$ cat config.mk
export PLATFORM = asap7
export DESIGN_NAME = rsa_host_ctrl
export DESIGN_NICKNAME = d
export VERILOG_FILES = /design/src/rtl/rsa_host_ctrl.sv
export SDC_FILE = /design/constraint.sdc
export NUM_CORES = 1
export LEC_CHECK = 0
export BUFFER_PORTS_ARGS = -buffer_cell BUFx3_ASAP7_75t_R
export CORE_AREA = 1.5 1.5 12.2 12.4
export CORNER = WC
export DETAILED_ROUTE_END_ITERATION = 7
export DIE_AREA = 0 0 13.7 13.9
export HOLD_SLACK_MARGIN = 10.0
export PLACE_DENSITY = 0.69
export SLEW_MARGIN = 25
export SYNTH_ARGS = -nofsm -noshare
export SYNTH_HDL_FRONTEND = slang
export SYNTH_SLANG_ARGS = --single-unit
$ cat constraint.sdc
# times in ps, capacitances in fF
create_clock -name clk -period 603 [get_ports clk]
set_input_delay 90.45 -clock clk [delete_from_list [all_inputs] [get_ports clk]]
set_output_delay 90.45 -clock clk [all_outputs]
set_load 2 [all_outputs]
$ cat src/rtl/rsa_host_ctrl.sv
// rsa_host_ctrl: host-side sequencer for the byte-wide RSA core.
// Streams 96 operand bytes (base, exponent, modulus) into the core, pulses
// start, waits for completion, then reads the 32 result bytes back out as a
// valid/ready stream with a last marker.
// Build option: define RSA_HOST_BIG_ENDIAN_EN to treat every 32-byte
// segment (and the result) as big-endian on the byte streams.
module rsa_host_ctrl #(
    parameter int LAT_W = 24
) (
    input  logic             clk,
    input  logic             reset,
    input  logic             in_valid,
    output logic             in_ready,
    input  logic [7:0]       in_data,
    output logic             out_valid,
    input  logic             out_ready,
    output logic [7:0]       out_data,
    output logic             out_last,
    output logic             busy,
    output logic [LAT_W-1:0] lat_cycles,
    output logic             core_we,
    output logic             core_oe,
    output logic             core_start,
    output logic [1:0]       core_reg_sel,
    output logic [4:0]       core_addr,
    output logic [7:0]       core_wdata,
    input  logic [7:0]       core_rdata,
    input  logic             core_ready
);

    typedef enum logic [2:0] {
        LOAD, START, WAIT_LO, WAIT_DONE, RD_ADDR, RD_CAP, RD_OUT, RELEASE
    } state_t;

    state_t           state_reg, state_next;
    logic [6:0]       wr_cnt_reg, wr_cnt_next;
    logic [4:0]       rd_cnt_reg, rd_cnt_next;
    logic             out_valid_reg, out_valid_next;
    logic [7:0]       out_data_reg, out_data_next;
    logic [LAT_W-1:0] lat_cnt_reg, lat_cnt_next;
    logic [LAT_W-1:0] lat_cycles_reg, lat_cycles_next;
    logic [LAT_W-1:0] lat_inc;
    logic [4:0]       wr_addr;
    logic [4:0]       rd_addr;
    logic             in_hs;

`ifdef RSA_HOST_BIG_ENDIAN_EN
    // First stream byte of a segment is the most significant one.
    assign wr_addr = 5'd31 - wr_cnt_reg[4:0];
    assign rd_addr = 5'd31 - rd_cnt_reg;
`else
    assign wr_addr = wr_cnt_reg[4:0];
    assign rd_addr = rd_cnt_reg;
`endif

    // Segment index 0/1/2 maps onto register selects 01/10/11.
    assign core_reg_sel = wr_cnt_reg[6:5] + 2'd1;

    // Latency counter holds at all-ones instead of wrapping.
    assign lat_inc = (&lat_cnt_reg) ? lat_cnt_reg : lat_cnt_reg + LAT_W'(1);

    assign in_hs      = in_valid & in_ready;
    assign out_valid  = out_valid_reg;
    assign out_data   = out_data_reg;
    assign out_last   = out_valid_reg & (state_reg == RD_OUT) & (rd_cnt_reg == 5'd31);
    assign lat_cycles = lat_cycles_reg;
    assign busy       = (state_reg != LOAD);

    // State and datapath registers.
    always_ff @(posedge clk) begin
        if (reset) begin
            state_reg      <= LOAD;
            wr_cnt_reg     <= '0;
            rd_cnt_reg     <= '0;
            out_valid_reg  <= 1'b0;
            out_data_reg   <= '0;
            lat_cnt_reg    <= '0;
            lat_cycles_reg <= '0;
        end else begin
            state_reg      <= state_next;
            wr_cnt_reg     <= wr_cnt_next;
            rd_cnt_reg     <= rd_cnt_next;
            out_valid_reg  <= out_valid_next;
            out_data_reg   <= out_data_next;
            lat_cnt_reg    <= lat_cnt_next;
            lat_cycles_reg <= lat_cycles_next;
        end
    end

    // Next-state logic and core strobes.
    always_comb begin
        state_next      = state_reg;
        wr_cnt_next     = wr_cnt_reg;
        rd_cnt_next     = rd_cnt_reg;
        out_valid_next  = out_valid_reg;
        out_data_next   = out_data_reg;
        lat_cnt_next    = lat_cnt_reg;
        lat_cycles_next = lat_cycles_reg;
        in_ready        = 1'b0;
        core_we         = 1'b0;
        core_oe         = 1'b0;
        core_start      = 1'b0;
        core_addr       = 5'd0;
        core_wdata      = 8'h00;

        case (state_reg)
            LOAD: begin
                // A dropped core_ready blocks the handshake, so no write slips through.
                in_ready   = core_ready;
                core_we    = in_hs;
                core_wdata = in_hs ? in_data : 8'h00;
                core_addr  = wr_addr;
                if (in_hs) begin
                    if (wr_cnt_reg == 7'd95) begin
                        wr_cnt_next = '0;
                        state_next  = START;
                    end else begin
                        wr_cnt_next = wr_cnt_reg + 7'd1;
                    end
                end
            end
            START: begin
                // The START cycle itself counts, hence restarting at one.
                core_start   = 1'b1;
                lat_cnt_next = LAT_W'(1);
                state_next   = WAIT_LO;
            end
            WAIT_LO: begin
                lat_cnt_next = lat_inc;
                if (!core_ready) state_next = WAIT_DONE;
            end
            WAIT_DONE: begin
                lat_cnt_next = lat_inc;
                if (core_ready) begin
                    lat_cycles_next = lat_cnt_reg;
                    state_next      = RD_ADDR;
                end
            end
            RD_ADDR: begin
                core_oe    = 1'b1;
                core_addr  = rd_addr;
                state_next = RD_CAP;
            end
            RD_CAP: begin
                // Core output register now holds the byte addressed last cycle.
                core_oe        = 1'b1;
                core_addr      = rd_addr;
                out_data_next  = core_rdata;
                out_valid_next = 1'b1;
                state_next     = RD_OUT;
            end
            RD_OUT: begin
                core_oe   = 1'b1;
                core_addr = rd_addr;
                if (out_ready) begin
                    out_valid_next = 1'b0;
                    if (rd_cnt_reg == 5'd31) begin
                        state_next = RELEASE;
                    end else begin
                        rd_cnt_next = rd_cnt_reg + 5'd1;
                        state_next  = RD_ADDR;
                    end
                end
            end
            RELEASE: begin
                // Dropping oe for a cycle hands the core back to its write state.
                rd_cnt_next = '0;
                state_next  = LOAD;
            end
            default: state_next = LOAD;
        endcase
    end

endmodule

==> flow_summary.json <==
{
  "clk_latency_ps": 91,
  "drv_slew": 0,
  "synth_area_leaders": "DFFHQNx1, OA211x2, BUFx2",
  "dieWidth_um": 13.70,
  "wl_m3_um": 477,
  "startpoint_type": "register",
  "fill_cells": 582,
  "path_common_cell": "INVx1",
  "switching_share_pct": 32.53,
  "ys_seq_elements": 72,
  "htree_num_levels": 3,
  "place_congestion": 0.5598,
  "share_comb_of_total_power_pct": 32.8,
  "cp_data_arrival_time_ps": 470,
  "drt_iter0_markers": 114,
  "die_h_um": 13.90,
  "cts_buffer_depth": 2,
  "clock_power_share_pct": 27.0,
  "grt_max_degree": 47,
  "netlist_instances": 453,
  "dp.cells": 547,
  "multi_input_area_um2": 26.68,
  "max_freq_ghz": 1.783,
  "cap_viol_max_count": 0,
  "port_buffers": 74,
  "period_share_pct": 93.00,
  "internal-power_uw": 212.0,
  "cp.buffers_inverters": 4,
  "whs_ps": 36.41,
  "routedWlPerCell_um": 1.845,
  "drt_pre_antenna_iters": 4,
  "final-seq-area_um2": 21.00,
  "grt_pass1_wl_mm": 1.707,
  "fin_crit_ps": 560.8,
  "die-area_um2": 190.4,
  "postCtsSetupRepairBufs": 0,
  "worstPathMaxFanout": 12,
  "row_count": 39,
  "io-pin-count": 75,
  "hold_violations": 0,
  "start_util_pct": 49.43,
  "drc": 0,
  "syn_nets": 474,
  "clkTransAtPathRegs_ps": 36,
  "p_leak_nw": 883.3,
  "hold_path_class": "primary input to register",
  "numCtsBuffers": 9,
  "crit_type": "register to output pin",
  "synth_compound_area_share_pct": 21.27,
  "area.growth.synth_to_final_pct": 11.22,
  "ant_nets": 0,
  "vias": 3824,
  "synth-simple-area-share_pct": 25.14,
  "crit_family": "buffers and inverters",
  "synth_xor_area_share_pct": 1.764,
  "final_layout_size_suffix_gt1_share_pct": 38.97,
  "skew_ps": 6.497,
  "place_ws_ps": 89.03,
  "insertedDiodeCount": 0,
  "max_slew.worst_pin.slew_ps": 219.3,
  "r2r_slack_ps": 76,
  "cp_cell_sequence": "BUFx2 -> INVx1 -> OR3x1 -> INVx1 -> BUFx3",
  "worstPathRequired_ps": 513,
  "place_hpwl_um": 776.6,
  "finalNonFillerCells": 563,
  "core-area_um2": 112.0,
  "cts_hold_buf": 0,
  "final_cell_mix": "BUFx3, DFFHQNx1, INVx1",
  "viasPerCell": 6.792,
  "slowest_stage": "OR3x1",
  "grt.overflow.total": 0,
  "grt_setup_unrepaired": "no",
  "setup_tns_ps": 0,
  "synth_area_leader_cell": "DFFHQNx1",
  "status": "finished, final reports clean",
  "slowest_delay_ps": 104,
  "p_sw_uw": 102.6,
  "ys_seq_area_share_pct": 37.91,
  "ys_warn_count": 1,
  "syn_area_um2": 55.38,
  "drt_wl_total_mm": 1.039,
  "maxSlewHeadroom_pct": 31.46,
  "synthAdderAreaFrac_pct": 0,
  "yosysTopAreaCellShare_pct": 37.91,
  "fin_ws_ps": 42.23,
  "cts_sinks": 72,
  "p_per_area_mw_per_mm2": 5123,
  "synthDistinctLibCells": 32,
  "avgSynthCellArea_um2": 0.1222,
  "grt_usage_pct": 6.660,
  "endpoint_kind": "output pin",
  "mostFrequentLayoutCell": "BUFx3",
  "max-vdd-ir-drop_v": 0.002654,
  "wl_m4_um": 98,
  "cts_root_buffer": "BUFx4",
  "ctsResizeCount": 0,
  "seq_power_share_pct": 40.2,
  "setup_viol": 0,
  "wl_m2_um": 428,
  "synth_comb_area_leader": "simple AND/OR/NAND/NOR gates",
  "tritoncts": "done",
  "final_nets": 501,
  "grt_pass1_vias": 3561
}
==> metrics by stage <==
stage | power, mW | instance area, µm² | utilization, %
6_report | 0.3155 | 61.59 | 54.98
5_1_grt | 0.3264 | 61.59 | 54.98
4_1_cts | 0.3170 | 61.59 | 54.98
3_5_place_dp | 0.2354 | 59.57 | 53.18
3_3_place_gp | 0.2347 | 59.57 | 53.18
2_1_floorplan | 0.2178 | 55.37 | -
==> worst paths after layout <==
kind	startpoint	endpoint	cells past startpoint
min reg2reg	lat_cnt_reg[3]$_SDFFE_PP0P_	lat_cnt_reg[3]$_SDFFE_PP0P_	1
max	state_reg[1]$_SDFFE_PP0P_	core_start	5
min	reset	lat_cnt_reg[8]$_SDFFE_PP0P_	2
max reg2reg	lat_cnt_reg[0]$_SDFFE_PP0P_	lat_cnt_reg[15]$_SDFFE_PP0P_	6
==> cells in the mapped netlist (all sizes together) <==
library cell	instances
XOR2	3
AND4	2
NAND2	49
AO221	1
XNOR2	3
OAI22	6
AOI211	1
DFFHQN	72
AND2	19
INV	56
OA211	40
AND5	1
NAND3	1
OAI21	16
OR3	18
AO32	4
AOI21	7
NOR2	11
OR5	7
BUF	67
AO21	7
NOR3	2
AOI22	4
OA21	14
OR4	16
AO33	1
AND3	16
OR2	9
==> layer usage <==
layer  track usage (%)  up-vias
M1                   -     1553
M7                   0        -
M6                   0        0
M3               12.49      199
M5               2.329        2
M4               3.089       45
M2               14.77     2025
==> power by group through the flow <==
| stage | Combinational [mW] | Clock, mW | Sequential (mW) |
|---|---|---|---|
| detailed placement | 0.104 | 0 | 0.131 |
| CTS | 0.104 | 0.0858 | 0.127 |
| global route | 0.110 | 0.0897 | 0.127 |
| finish | 0.104 | 0.0851 | 0.127 |
| floorplan | 0.0863 | 0 | 0.132 |
| global placement | 0.103 | 0 | 0.131 |
==> cell type report <==
type / count / area share, %
clock inverter: 3 / 0.3551
timing repair buffer: 83 / 11.60
tap: 78 / 3.693
sequential: 72 / 34.09
multi-input combinational: 258 / 43.32
inverter: 56 / 4.025
clock buffer: 13 / 2.912
==> logic make-up (layout without fill, tap and decap cells) <==
family                    Yosys count  after routing
buffers and inverters             123            155
and+or+nand+nor                   151            151
xor gates and xnor gates            6              6
AOI/OAI and AO/OA                 101            101
DFF                                72             72
No activity file was read; power rests on OpenSTA's default activity.
